## config.mk

```make
export PLATFORM = asap7
export DESIGN_NAME = display_mux_controller
export DESIGN_NICKNAME = d
export VERILOG_FILES = /design/src/rtl/display_mux_controller_pkg.sv /design/src/rtl/display_mux_controller_seven_segment.sv /design/src/rtl/display_mux_controller.sv
export SDC_FILE = /design/constraint.sdc
export NUM_CORES = 1
export LEC_CHECK = 0
export ABC_AREA = 1
export BUFFER_PORTS_ARGS = -buffer_cell BUFx2_ASAP7_75t_R
export CAP_MARGIN = 5
export CELL_PAD_IN_SITES_DETAIL_PLACEMENT = 1
export CELL_PAD_IN_SITES_GLOBAL_PLACEMENT = 2
export CORE_AREA = 1 1 12.1 9
export CORNER = WC
export CTS_CLUSTER_DIAMETER = 20
export DETAILED_ROUTE_END_ITERATION = 8
export DIE_AREA = 0 0 13.1 10
export PLACE_DENSITY = 0.88
export REMOVE_ABC_BUFFERS = 1
export SETUP_SLACK_MARGIN = 20.0
export SLEW_MARGIN = 5
export SYNTH_ARGS = -nofsm -noshare
export SYNTH_HDL_FRONTEND = slang
export SYNTH_SLANG_ARGS = --single-unit
export TNS_END_PERCENT = 100
```

## constraint.sdc

```tcl
# times in ps, capacitances in fF
create_clock -name clk -period 1110 [get_ports clk]
set_input_delay 0 -clock clk [delete_from_list [all_inputs] [get_ports clk]]
set_output_delay 0 -clock clk [all_outputs]
set_load 10 [all_outputs]
```

## src/rtl/display_mux_controller_pkg.sv

```systemverilog
// Shared types and helpers for the multiplexed seven-segment display controller.
package display_pkg;

  localparam int SEG_BLANK_NIBBLE_W = 4;

  typedef enum logic {BLANK = 1'b0, DRIVE = 1'b1} slot_state_e;

  // Value an anode pin takes when its digit is lit.
  function automatic logic anode_on(input logic active_low);
    return active_low ? 1'b0 : 1'b1;
  endfunction

endpackage

```

## src/rtl/display_mux_controller_seven_segment.sv

```systemverilog
// Hex nibble to seven-segment decoder, segments {g,f,e,d,c,b,a}, active-low
// (0 = segment lit) for common-anode digits.
module seven_segment
  import display_pkg::*;
(
  input  logic [SEG_BLANK_NIBBLE_W-1:0] nibble,
  output logic [6:0]                    seg
);

  always_comb begin
    case (nibble)
      4'h0:    seg = 7'h40;
      4'h1:    seg = 7'h79;
      4'h2:    seg = 7'h24;
      4'h3:    seg = 7'h30;
      4'h4:    seg = 7'h19;
      4'h5:    seg = 7'h12;
      4'h6:    seg = 7'h02;
      4'h7:    seg = 7'h78;
      4'h8:    seg = 7'h00;
      4'h9:    seg = 7'h10;
      4'hA:    seg = 7'h08;
      4'hB:    seg = 7'h03;
      4'hC:    seg = 7'h46;
      4'hD:    seg = 7'h21;
      4'hE:    seg = 7'h06;
      4'hF:    seg = 7'h0E;
      default: seg = 7'h7F;
    endcase
  end

endmodule

```

## src/rtl/display_mux_controller.sv

```systemverilog
// Time-multiplexed refresh controller: one shared decoder, per-digit slots with a
// leading blank interval, and digit values double-buffered to frame boundaries.
module display_mux_controller
  import display_pkg::*;
#(
  parameter int NUM_DIGITS       = 2,
  parameter int REFRESH_CYCLES   = 24000,
  parameter int BLANK_CYCLES     = 100,
  parameter int ANODE_ACTIVE_LOW = 1
) (
  input  logic                          clk,
  input  logic                          reset,
  input  logic                          load,
  input  logic [4*NUM_DIGITS-1:0]       digits_in,
  input  logic [NUM_DIGITS-1:0]         mask_in,
  output logic                          load_ack,
  output logic [$clog2(NUM_DIGITS)-1:0] digit_sel,
  output logic [NUM_DIGITS-1:0]         anode,
  output logic [6:0]                    seg
);

  localparam int CNT_W = $clog2(REFRESH_CYCLES);
  localparam int SEL_W = $clog2(NUM_DIGITS);
  localparam logic [CNT_W-1:0] LAST_CNT  = CNT_W'(REFRESH_CYCLES - 1);
  localparam logic [CNT_W-1:0] BLANK_END = CNT_W'(BLANK_CYCLES);
  localparam logic [SEL_W-1:0] LAST_SEL  = SEL_W'(NUM_DIGITS - 1);
  localparam logic AN_ON  = anode_on(ANODE_ACTIVE_LOW != 0);
  localparam logic AN_OFF = ~AN_ON;

  if (NUM_DIGITS < 2 || REFRESH_CYCLES < 2 || BLANK_CYCLES < 1 ||
      BLANK_CYCLES >= REFRESH_CYCLES || ANODE_ACTIVE_LOW < 0 || ANODE_ACTIVE_LOW > 1)
  begin : g_bad_params
    $error("display_mux_controller: invalid parameter combination");
  end

  logic [CNT_W-1:0]              slot_cnt, slot_cnt_next;
  logic [SEL_W-1:0]              sel_next;
  logic [4*NUM_DIGITS-1:0]       active_digits, active_digits_next, pending_digits;
  logic [NUM_DIGITS-1:0]         active_mask, active_mask_next, pending_mask, anode_next;
  logic                          pending_valid, slot_end, boundary, commit;
  logic [SEG_BLANK_NIBBLE_W-1:0] nibble;
  slot_state_e                   state_next;

  // Next counter/selection/active values; anode is precomputed from them so the
  // registered anode lines up with the slot_cnt of the same cycle.
  always_comb begin
    slot_end           = (slot_cnt == LAST_CNT);
    boundary           = slot_end && (digit_sel == LAST_SEL);
    commit             = boundary && (load || pending_valid);
    slot_cnt_next      = slot_end ? '0 : slot_cnt + 1'b1;
    sel_next           = digit_sel;
    active_digits_next = active_digits;
    active_mask_next   = active_mask;
    if (slot_end) begin
      sel_next = (digit_sel == LAST_SEL) ? '0 : digit_sel + 1'b1;
    end else begin
      sel_next = digit_sel;
    end
    if (boundary && load) begin
      active_digits_next = digits_in;
      active_mask_next   = mask_in;
    end else if (boundary && pending_valid) begin
      active_digits_next = pending_digits;
      active_mask_next   = pending_mask;
    end else begin
      active_digits_next = active_digits;
      active_mask_next   = active_mask;
    end
    state_next = (slot_cnt_next < BLANK_END) ? BLANK : DRIVE;
    anode_next = {NUM_DIGITS{AN_OFF}};
    for (int i = 0; i < NUM_DIGITS; i++) begin
      anode_next[i] = (state_next == DRIVE && sel_next == SEL_W'(i) && !active_mask_next[i])
                      ? AN_ON : AN_OFF;
    end
  end

  // Slot timing, double buffer and registered outputs.
  always_ff @(posedge clk) begin
    if (reset) begin
      slot_cnt       <= '0;
      digit_sel      <= '0;
      active_digits  <= '0;
      active_mask    <= '0;
      pending_digits <= '0;
      pending_mask   <= '0;
      pending_valid  <= 1'b0;
      load_ack       <= 1'b0;
      anode          <= {NUM_DIGITS{AN_OFF}};
    end else begin
      slot_cnt      <= slot_cnt_next;
      digit_sel     <= sel_next;
      active_digits <= active_digits_next;
      active_mask   <= active_mask_next;
      load_ack      <= commit;
      anode         <= anode_next;
      if (boundary) begin
        pending_valid <= 1'b0;
      end else if (load) begin
        pending_digits <= digits_in;
        pending_mask   <= mask_in;
        pending_valid  <= 1'b1;
      end else begin
        pending_valid <= pending_valid;
      end
    end
  end

  // Nibble of the digit currently being scanned.
  always_comb begin
    nibble = '0;
    for (int i = 0; i < NUM_DIGITS; i++) begin
      nibble = (digit_sel == SEL_W'(i)) ? active_digits[4*i +: 4] : nibble;
    end
  end

  seven_segment u_dec (
    .nibble (nibble),
    .seg    (seg)
  );

endmodule

```

After elaboration in Yosys (flattened, before gate mapping)
Memory sizes are Yosys's and may differ from the RTL's.
Cells that the tools add are included.
{ "word_totals": {"mem_bits_ro": 112, "mem_count": 1, "wordCells": 41, "inputBits": 13, "out_inout_bits": 11, "regBits": 40} }
{ "mem_list": {"columns": ["memory", "words", "word_bits", "read_ports", "rd_ports_with_merged_regs", "wr", "line_no", "rtl"], "rows": [
  ["(no name shown)", 16, 7, 1, 0, 0, "display_mux_controller_seven_segment.sv:11", "case (nibble)"]
]} }
{ "classes": {"addsub": 2, "n_reduce_logical": 14, "magnitude_cmp": 1, "bitwise_logic": 2, "n_eq_ne": 1, "n_mux": 11} }
{ "ops": {"columns": ["op", "n"], "rows": [
  ["8-bit two-way mux", 2],
  ["15-bit by 1-bit adder with 15-bit output (second input constant)", 1],
  ["15-bit == test (second input constant)", 1],
  ["15-bit by 7-bit < comparator with 1-bit output (second input constant)", 1],
  ["15-bit two-way mux", 1],
  ["1-bit logical AND", 8],
  ["1-bit two-way mux", 5],
  ["2-bit two-way mux", 2],
  ["4-bit two-way mux", 1],
  ["1-bit logical NOT", 2],
  ["1-bit NOT", 2],
  ["2-bit AND reduction", 1],
  ["2-bit nonzero test", 1],
  ["2-bit OR reduction", 1],
  ["1-bit adder (second input constant)", 1],
  ["1-bit logical OR", 1]
]} }

Longest topological paths before layout
Gate-level depths: netlist of the first run.
{ "logic_depth": {"depth_word": 8, "depth_mapped": 9, "ltp_nobuf": 9} }

By module
Synthesis of the first run repeated with hierarchy kept, for this count alone.
{ "hier_totals": {"cells_unflattened": 309, "hier_area_um2": 37.558} }
{ "by_module_without_submodules": {"columns": ["module", "instances", "area_each_um2", "cells_per_inst"], "rows": [
  ["display_mux_controller", 1, 33.024, 269],
  ["seven_segment", 1, 4.534, 40]
]} }

Least setup slack after synthesis of the first run
Ideal clock, no wire load.
{ "synth_timing": {"kind": "register to register", "from": "register slot_cnt[5]", "to": "register pending_mask[0]", "setup_ps": 27.3, "period_less_slack_ps": 432.4, "setup_slack_ps": 677.6, "path_stages_with_launch": 10, "arrival_time_ps": 405.1, "path_cell_list": "DFFHQNx1 > NOR2x1 > NAND3x2 > NOR2x2 > NAND3x2 > NAND2x1 > BUFx6f > NAND2x1 > OA211x2 > BUFx3"} }
{ "synth_between": {"elab_chain_cells": 4} }
{ "synth_rtl": {"columns": ["element", "line_no", "rtl"], "rows": [
  ["start: declaration", "display_mux_controller.sv:36", "logic [CNT_W-1:0] slot_cnt, slot_cnt_next;"],
  ["start signal: assignment", "display_mux_controller.sv:90", "slot_cnt <= slot_cnt_next;"],
  ["15-bit == test", "display_mux_controller.sv:47", "slot_end = (slot_cnt == LAST_CNT);"],
  ["1-bit logical AND", "display_mux_controller.sv:48", "boundary = slot_end && (digit_sel == LAST_SEL);"],
  ["1-bit NOT (no source line)", null, null],
  ["2-bit AND reduction (no source line)", null, null],
  ["end signal: assignment", "display_mux_controller.sv:100", "pending_mask <= mask_in;"],
  ["end: declaration", "display_mux_controller.sv:39", "logic [NUM_DIGITS-1:0] active_mask, active_mask_next, pending_mask, anode_next;"]
]} }
No other way between the ends.
A chain may end at the register's enable or synchronous reset.

Worst setup path in the final report of the first run
{ "layout_timing": {"from": "register digit_sel", "to": "output seg[3]"} }
{ "layout_between": {"elab_chain_cells": 2} }
{ "layout_rtl": {"columns": ["element", "line_no", "rtl"], "rows": [
  ["start: declaration", "display_mux_controller.sv:17", "output logic [$clog2(NUM_DIGITS)-1:0] digit_sel,"],
  ["start signal: assignment", "display_mux_controller.sv:91", "digit_sel <= sel_next;"],
  ["4-bit two-way mux", "display_mux_controller.sv:112", "nibble = (digit_sel == SEL_W'(i)) ? active_digits[4*i +: 4] : nibble;"],
  ["memory read 16 x 7 bit", null, null],
  ["end: declaration", "display_mux_controller.sv:19", "output logic [6:0] seg"]
]} }
No other way between the ends.

==> results.toml, run 1 <==
[yosys]
syn_inst = 286
synth_warnings = 1
ys_types = 28
netlist_area_um2 = 35.0
synth.yosys.seq_area_share_pct = 33.3
syn_avg_cell_area_um2 = 0.122
ys_ff_latch = 40

[timing]
worst_pin_slew_ps = 252
skew_ps = 5.93
setup_viol = 0
max-slew-margin-rel_pct = 21.2
finalCritPeriodShare_pct = 49.8
whs_ps = 7.53
max_freq_ghz = 1.81
finalSetupTns_ps = 0
layout_min_cycle_time_ps = 553
report.final.hold_viol_count = 0
rsz0062_at_grt = "no"
drv_slew = 0

[grt]
grt_max_degree = 21
grt_pass1_vias = 2244
grt_pass1_wl_um = 1060
top_usage_layer = "M2"
m4_usage_pct = 2.12
grt_usage_pct = 6.40
m3_usage_pct = 10.4
grtUsagem2_pct = 17.2
grt_overflow = 0

[power]
power.total_uw = 62.1
p_sw_uw = 14.5
swShare_pct = 23.4
powerDensity_nw_per_um2 = 1570
clkPwrFrac_pct = 34.7
p_leak_uw = 0.484
pwr-share-seq_pct = 56.5
combPwrFrac_pct = 8.8
power.internal_uw = 47.0
ir_drop_mv = 0.908

[critical_path]
worst-path-buf-inv = 2
critPathTopFamily = "simple AND/OR/NAND/NOR gates"
start_kind = "flop"
cpPeakStageDelay_ps = 141
slowest_stage = "DFFHQNx1"
critPathKind = "flop to output port"
crit_path_cell_trace = "NAND2x1 -> OAI21x1 -> INVx1 -> NAND2x1 -> NOR2x1 -> OR3x1 -> AND3x1 -> BUFx2"
worstPathArrival_ps = 553
cp_max_fo = 9
worstPathRequired_ps = 1110
path_common_cell = "NAND2x1"
end_kind = "output port"

[routing]
vias = 2341
drt-total-wl_um = 631
drc = 0
dr.pass1.iters = 3
drt-wirelength-per-cell_um = 1.65
drt_iter0_drc = 37
detail-route-antenna-nets = 0
drt-vias-per-instance = 6.13

[clocking]
cts_tree = "built"
root_buffer = "BUFx4"
clk_pin_slew_ps = 37
htreeDepth = 2
cts_buffers = 5
insertion_delay_ps = 82
cts_setup_buffers = 0
clock-sinks = 40
clock_path_buffers = 2

[cells_and_area]
layout-drive-gt1-share_pct = 31.2
fin_cells = 382
nNetsFinal = 336
area_growth_pct = 12.9
diodes = 0
num-fill-cells = 588

[placed_design]
portBuffers = 23
gp_congestion = 0.579
dp_cells = 344
place_hpwl_um = 476

[floorplanning]
core_area_um2 = 86.7
die_h_um = 10
dieArea_um2 = 131
die_w_um = 13.1
row_count = 29
initial_core_util_pct = 40.4
ios = 24

[run]
maxCapViolations = 0

[worst_hold_path]
hp-class = "input pin to flop"

[outcome]
status = "finished, final reports clean"
-- logic make-up (layout without fill, tap and decap cells) --
logic type	Yosys count	in the layout	share of synthesized area [%]
AO/OA/AOI/OAI	52	52	17.7
buffers and inverters	62	100	10.5
flip-flops	40	40	33.3
AND/OR/NAND/NOR	123	123	34.4
XOR/XNOR	9	9	4.12
-- flip-flops by register name (all words and copies together), names as in the netlist, 2 cells and up --
| name | cells |
|---|---|
| pending_mask | 2 |
| slot_cnt | 15 |
| active_digits | 8 |
| anode | 2 |
| pending_digits | 8 |
| active_mask | 2 |
-- what timing repair did --
action | in CTS | in global routing
hold endpoints to repair | 23 | 0
endpoints found under the setup margin | 0 | 0
gates resized for setup | 0 | 0
hold buffers | 30 | 0
-- cell usage after synthesis --
master    number  area (um^2)
AO21x1         4        0.350
XOR2x2         7         1.12
AND2x2         9        0.787
NAND2x2        2        0.292
NOR2x1        40         3.50
OAI21x1       11         1.28
AO22x1         1        0.131
NAND3x2        2        0.583
BUFx2         11        0.802
BUFx3         11        0.962
NAND2x1       43         3.76
XNOR2x2        2        0.321
AO32x1         4        0.467
NAND3x1        6        0.962
NOR3x1         2        0.321
OA211x2       11         1.28
AOI21x1       10         1.17
INVx2          1       0.0583
INVx1         37         1.62
OA21x2         2        0.204
OR3x1         11        0.962
OAI22x1        1        0.146
AND3x1         5        0.437
NOR2x2         3        0.437
INVx4          1       0.0875
BUFx6f         1        0.146
DFFHQNx1      40         11.7
AOI22x1        8         1.17
-- layout by cell type (no fill, tap or decap), drive strengths merged, types with 4 or more instances in the layout --
master  instances
BUF            60
AO32            4
OA211          11
INV            40
AOI21          10
NOR2           43
NAND3           8
AND3            5
NAND2          45
OR3            11
AO21            4
AND2            9
OAI21          11
XOR2            7
DFFHQN         40
AOI22           8
-- path summary, 6_finish.rpt --
kind                from               end  slack (ps)  cells after the start
max            digit_sel            seg[3]         557                      8
min                 load          anode[1]           8                      4
max reg2reg  slot_cnt[5]  active_digits[7]         612                     10
min reg2reg  slot_cnt[0]       slot_cnt[1]         107                      2
-- worst reg2reg max path, stage delays in order, from the launching register on --
cell and delay, ps:
DFFHQNx1 104, NOR2x1 50, NAND3x2 48, NOR2x2 30, NAND3x2 49, INVx4 31, NAND2x2 52, AOI22x1 31
BUFx2 38, AOI21x1 16, BUFx2 35
-- area by class of cell --
class	instances	area (um^2)	share of cell area [%]
sequential	40	11.7	29.5
inverter	39	1.76	4.46
multi-input combinational	184	19.7	49.8
tap	58	1.69	4.28
clock buffer	7	0.787	1.99
timing repair buffer	53	3.86	9.77
clock inverter	1	0.0729	0.184
-- layer usage --
| metal | vias to the layer above | wire, um |
|---|---|---|
| M2 | 1259 | 317 |
| M5 | 0 | 15 |
| M1 | 975 | - |
| M7 | - | 0 |
| M3 | 90 | 254 |
| M6 | 0 | 0 |
| M4 | 17 | 43 |
-- per-stage QoR --
step	cell area [um^2]	utilization [%]	setup WS, ps
after global routing	39.5	45.6	533
final	39.5	45.6	557
after CTS	39.5	45.6	559
after floorplan	33.1	-	635
after detailed placement	36.5	42.1	614
after global placement	36.5	42.1	629
-- power groups by stage --
stage / Combinational [uW] / Sequential [uW] / Clock (uW)
CTS: 5.49 / 35.1 / 21.8
floorplan: 2.87 / 36.3 / 0
global placement: 4.46 / 36.4 / 0
finish: 5.47 / 35.1 / 21.5
detailed placement: 4.49 / 36.4 / 0
global route: 5.76 / 35.1 / 22.9
No activity file was read; power rests on OpenSTA's default activity.
==> run 2, diff against run 1 <==
--- a/config.mk
+++ b/config.mk
@@ -10,12 +10,12 @@
 export CAP_MARGIN = 5
 export CELL_PAD_IN_SITES_DETAIL_PLACEMENT = 1
 export CELL_PAD_IN_SITES_GLOBAL_PLACEMENT = 2
-export CORE_AREA = 1 1 12.1 9
+export CORE_AREA = 1 1 13.1 9.7
 export CORNER = WC
 export CTS_CLUSTER_DIAMETER = 20
 export DETAILED_ROUTE_END_ITERATION = 8
-export DIE_AREA = 0 0 13.1 10
-export PLACE_DENSITY = 0.88
+export DIE_AREA = 0 0 14.1 10.7
+export PLACE_DENSITY = 0.8
 export REMOVE_ABC_BUFFERS = 1
 export SETUP_SLACK_MARGIN = 20.0
 export SLEW_MARGIN = 5
==> constraint.sdc (replaced) <==
# times in ps, capacitances in fF
create_clock -name clk -period 455 [get_ports clk]
set_input_delay 0 -clock clk [delete_from_list [all_inputs] [get_ports clk]]
set_output_delay 0 -clock clk [all_outputs]
set_load 10 [all_outputs]
==> results.toml, run 2 (synthesis gave the netlist of run 1 again) <==
[outcome]
status = "complete, but fails checks"
violations = "setup timing"

[floorplanning]
dieArea_um2 = 151
ios = 24
die_h_um = 10.7
row_count = 31
die_w_um = 14.1
core_area_um2 = 101
initial_core_util_pct = 34.7

[clocking]
root_buffer = "BUFx4"
htreeDepth = 2
clock-sinks = 40
clk_pin_slew_ps = 38
cts_buffers = 5
clock_path_buffers = 2
cts_tree = "built"
insertion_delay_ps = 83

[grt]
m4_usage_pct = 1.79
grt_overflow = 0
m3_usage_pct = 10.5
grt_pass1_vias = 2414
grtUsagem2_pct = 15.5
grt_max_degree = 18
grt_usage_pct = 6.08
grt_pass1_wl_um = 1160
top_usage_layer = "M2"

[cells_and_area]
layout_common_cells = "BUFx2, NAND2x1, DFFHQNx1, NOR2x1, INVx1"
largest_reg_flops = 15
layout-drive-gt1-share_pct = 39.0
diodes = 0
fin_cells = 411
mostFrequentLayoutCell = "BUFx2"
area_growth_pct = 21.6
fin_util_pct = 42.2
nNetsFinal = 361
largest_registers = "slot_cnt (15), active_digits (8), pending_digits (8)"
top_register = "slot_cnt"

[placed_design]
place_hpwl_um = 496
dp_cells = 358
portBuffers = 23
gp_congestion = 0.531

[critical_path]
start_kind = "flop"
worstPathRequired_ps = 455
cp_max_fo = 7
critPathKind = "flop to output port"
worstPathArrival_ps = 456
end_kind = "output port"

[timing]
max_freq_ghz = 2.20
layout_min_cycle_time_ps = 456
worst_slack_ps = -0.507
rsz0062_at_grt = "yes"
drv_slew = 0
finalCritPeriodShare_pct = 100
worst_pin_slew_ps = 175
report.final.hold_viol_count = 0
whs_ps = 2.84
max-slew-margin-rel_pct = 45.3
skew_ps = 5.53
setup_viol = 1

[routing]
drt-total-wl_um = 703
drt-vias-per-instance = 6.08
dr.pass1.iters = 4
vias = 2499
drt-wirelength-per-cell_um = 1.71
detail-route-antenna-nets = 0
drc = 0
drt_iter0_drc = 32

[power]
power.internal_uw = 113
pwr-share-seq_pct = 56.7
p_leak_uw = 0.563
p_sw_uw = 37.1
powerDensity_nw_per_um2 = 3540
power.total_uw = 151
swShare_pct = 24.6
ir_drop_mv = 0.954
combPwrFrac_pct = 9.6
clkPwrFrac_pct = 33.7

[worst_hold_path]
hp-class = "input pin to flop"

[run]
maxCapViolations = 0
## run 2: changes by cell type in the layout (fill, tap and decap cells not counted), moves of 2 or more
cell	change
BUFx2	+10
BUFx6f	+9
BUFx3	+5
NOR2x1	-4
NOR2x2	+4
INVx1	-3
BUFx4f	+2
INVx2	+2
NAND2x1	-2
NAND2x2	+2
## run 2: timing repair
item                       CTS  global route
hold buffers                25             0
hold endpoints to repair    25             0
setup buffers                8            12
setup endpoints to repair    9            32
pin swaps                    7             6
gates resized for setup     27             6
## run 2: through the flow
step | cell area (um^2) | setup WS [ps] | setup TNS, ps
floorplan | 33.1 | -19.7 | -197
global placement | 37.4 | 21.9 | 0
detailed placement | 37.4 | 10.6 | 0
CTS | 41.4 | 0.887 | 0
global route | 42.6 | -21.7 | -73.0
finish | 42.6 | -0.507 | -0.507
## run 2: worst max-delay path: stages (launching register included)
cell and delay [ps]:
DFFHQNx1 85, BUFx6f 39, NAND2x1 18, OA21x2 47, NAND2x1 26, NAND2x1 29
INVx1 23, NAND2x1 22, AND3x1 42, BUFx6f 37
## run 2: final timing paths
| kind | startpoint | end | slack, ps | cells after the start |
|---|---|---|---|---|
| worst max-delay path | digit_sel | seg[3] | -0.5 | 9 |
| worst min-delay path | digits_in[4] | active_digits[4] | 3 | 5 |
| worst max register to register | digit_sel | active_digits[7] | 42 | 9 |
| worst min register to register | pending_digits[4] | active_digits[4] | 99 | 2 |
## run 2: routing by layer
metal / part of all wire (%) / vias to the layer above / wire length [um]
M7: 0 / - / 0
M6: 0 / 0 / 0
M5: 2.8 / 0 / 20
M4: 6.3 / 25 / 44
M3: 43 / 88 / 300
M2: 48 / 1361 / 338
M1: - / 1025 / -
## run 2: layout make-up
class | instances | area, um^2
fillers | 647 | 58.2
well taps | 62 | 1.81
clock inverters | 1 | 0.0729
clock buffers | 7 | 0.744
multi-input cells | 184 | 20.0
repair buffers | 78 | 6.42
inverters | 39 | 1.82
flip-flops and latches | 40 | 11.7
## run 2: power by group through the flow
stage / clock (uW) / sequential, uW / combinational [uW]
2_1_floorplan: 0 / 88.5 / 6.58
3_3_place_gp: 0 / 88.7 / 10.8
3_5_place_dp: 0 / 88.7 / 10.9
4_1_cts: 52.3 / 85.4 / 13.9
5_1_grt: 54.6 / 85.4 / 15.3
6_report: 50.8 / 85.4 / 14.5
==> run 3, diff against run 2 <==
--- a/config.mk
+++ b/config.mk
@@ -16,6 +16,7 @@
 export DETAILED_ROUTE_END_ITERATION = 8
 export DIE_AREA = 0 0 14.1 10.7
 export PLACE_DENSITY = 0.8
+export RECOVER_POWER = 25
 export REMOVE_ABC_BUFFERS = 1
 export SETUP_SLACK_MARGIN = 20.0
 export SLEW_MARGIN = 5
==> results.toml, run 3 (synthesis gave the netlist of run 1 again) <==
[critical_path]
slowest_stage = "DFFHQNx1"
worstPathArrival_ps = 456
worstReg2RegStart = "slot_cnt[0]"
r2r_setup_slack_ps = 11
cp_max_fo = 7
critPathLaunch = "digit_sel"
critPathKind = "flop to output port"
end_kind = "output port"
worstPathRequired_ps = 455
r2r_end = "active_digits[7]"
start_kind = "flop"
cpPeakStageDelay_ps = 85
path_common_cell = "NAND2x1"
worstRegToRegCells = 8
crit_path_cell_trace = "BUFx6f -> NAND2x1 -> OA21x2 -> NAND2x1 -> NAND2x1 -> INVx1 -> NAND2x1 -> AND3x1 -> BUFx6f"

[power]
p_leak_uw = 0.560
powerDensity_nw_per_um2 = 3550
ir_drop_mv = 0.968

[floorplanning]
core_area_um2 = 101
row_count = 31
initial_core_util_pct = 34.7
die_h_um = 10.7
ios = 24
die_w_um = 14.1
dieArea_um2 = 151

[routing]
drt-wirelength-per-cell_um = 1.71
vias = 2495
dr.pass1.iters = 4
drt-vias-per-instance = 6.07
drt_iter0_drc = 33
detail-route-antenna-nets = 0
drt-total-wl_um = 702
drc = 0

[cells_and_area]
num-fill-cells = 648
largest_reg_flops = 15
multiInputGateArea_um2 = 19.9
nNetsFinal = 361
register_area_um2 = 11.7
layout-drive-gt1-share_pct = 38.1
layout_common_cells = "BUFx2, NAND2x1, DFFHQNx1, NOR2x1, INVx1"
fin_util_pct = 42.1
largest_registers = "slot_cnt (15), active_digits (8), pending_digits (8)"
mostFrequentLayoutCell = "BUFx2"
finalInstanceArea_um2 = 42.4
diodes = 0
top_register = "slot_cnt"
area_growth_pct = 21.0

[timing]
max-slew-margin-rel_pct = 46.0
whs_ps = 2.64
rsz0062_at_grt = "yes"
worst_pin_slew_ps = 173
finalCritPeriodShare_pct = 100
worst_slack_ps = -0.650
max_freq_ghz = 2.19
layout_min_cycle_time_ps = 456
setup_viol = 1
drv_slew = 0
report.final.hold_viol_count = 0
finalSetupTns_ps = -0.650
skew_ps = 5.50

[worst_hold_path]
min_delay_path_depth = 5
hp-class = "input pin to flop"
holdPathEnd = "active_digits[4]"
min_from = "digits_in[4]"

[grt]
grt_overflow = 0
grt_max_degree = 18
grt_usage_pct = 6.08
grt_pass1_vias = 2414
grt_pass1_wl_um = 1160

[placed_design]
post-place-ws_ps = 10.6
place_hpwl_um = 496
portBuffers = 23
placed_cell_area_um2 = 37.4
gp_congestion = 0.531

[clocking]
cts_buffers = 5
root_buffer = "BUFx4"
clk_pin_slew_ps = 38
cts_tree = "built"
insertion_delay_ps = 83
clock-sinks = 40
htreeDepth = 2
clock_path_buffers = 2

[outcome]
violations = "setup timing"
status = "complete, but fails checks"

[run]
maxCapViolations = 0
-- run 3: per-layer routing --
| layer | routed length [um] | track usage, % |
|---|---|---|
| M7 | 0 | 0 |
| M2 | 339 | 15.5 |
| M3 | 300 | 10.5 |
| M6 | 0 | 0 |
| M5 | 20 | 1.97 |
| M4 | 41 | 1.79 |
-- run 3: final cells by class --
cell class | count | area share [%]
inverter | 39 | 4.30
clock buffer | 7 | 1.75
timing repair buffer | 78 | 15.1
clock inverter | 1 | 0.172
sequential | 40 | 27.5
tap | 62 | 4.27
multi-input combinational | 184 | 46.9
-- run 3: critical path: cells and delay by family (launching register included) --
| kind | cells | cell delay, ps |
|---|---|---|
| flip-flops | 1 | 85 |
| AO/OA/AOI/OAI | 1 | 47 |
| buffers and inverters | 3 | 100 |
| AND/OR/NAND/NOR | 5 | 137 |
-- run 3: how the worst max path moves through the flow --
stage          slack (ps)           endpoint
3_5_place_dp           11           anode[1]
5_1_grt               -22             seg[3]
6_report             -0.7             seg[3]
2_1_floorplan         -20  pending_digits[0]
4_1_cts               0.9             seg[0]
3_3_place_gp           22           anode[1]
-- run 3: repair_timing --
action,in CTS,in global routing
hold buffers,25,0
gates cloned,0,0
endpoints found under the setup margin,9,32
pin swaps,7,6
setup buffers,8,12
hold endpoints to repair,25,0
resized for setup,27,6
-- run 3: power by group --
| part | internal [uW] | switching, uW | total [uW] |
|---|---|---|---|
| combinational | 6.97 | 6.97 | 14.4 |
| clock | 22.5 | 28.5 | 51.0 |
| sequential | 83.5 | 1.62 | 85.2 |
-- run 3: per-stage QoR --
stage / total power [uW] / instances
2_1_floorplan: 95.1 / 263
3_3_place_gp: 99.5 / 358
3_5_place_dp: 99.6 / 358
4_1_cts: 152 / 399
5_1_grt: 155 / 411
6_report: 151 / 411
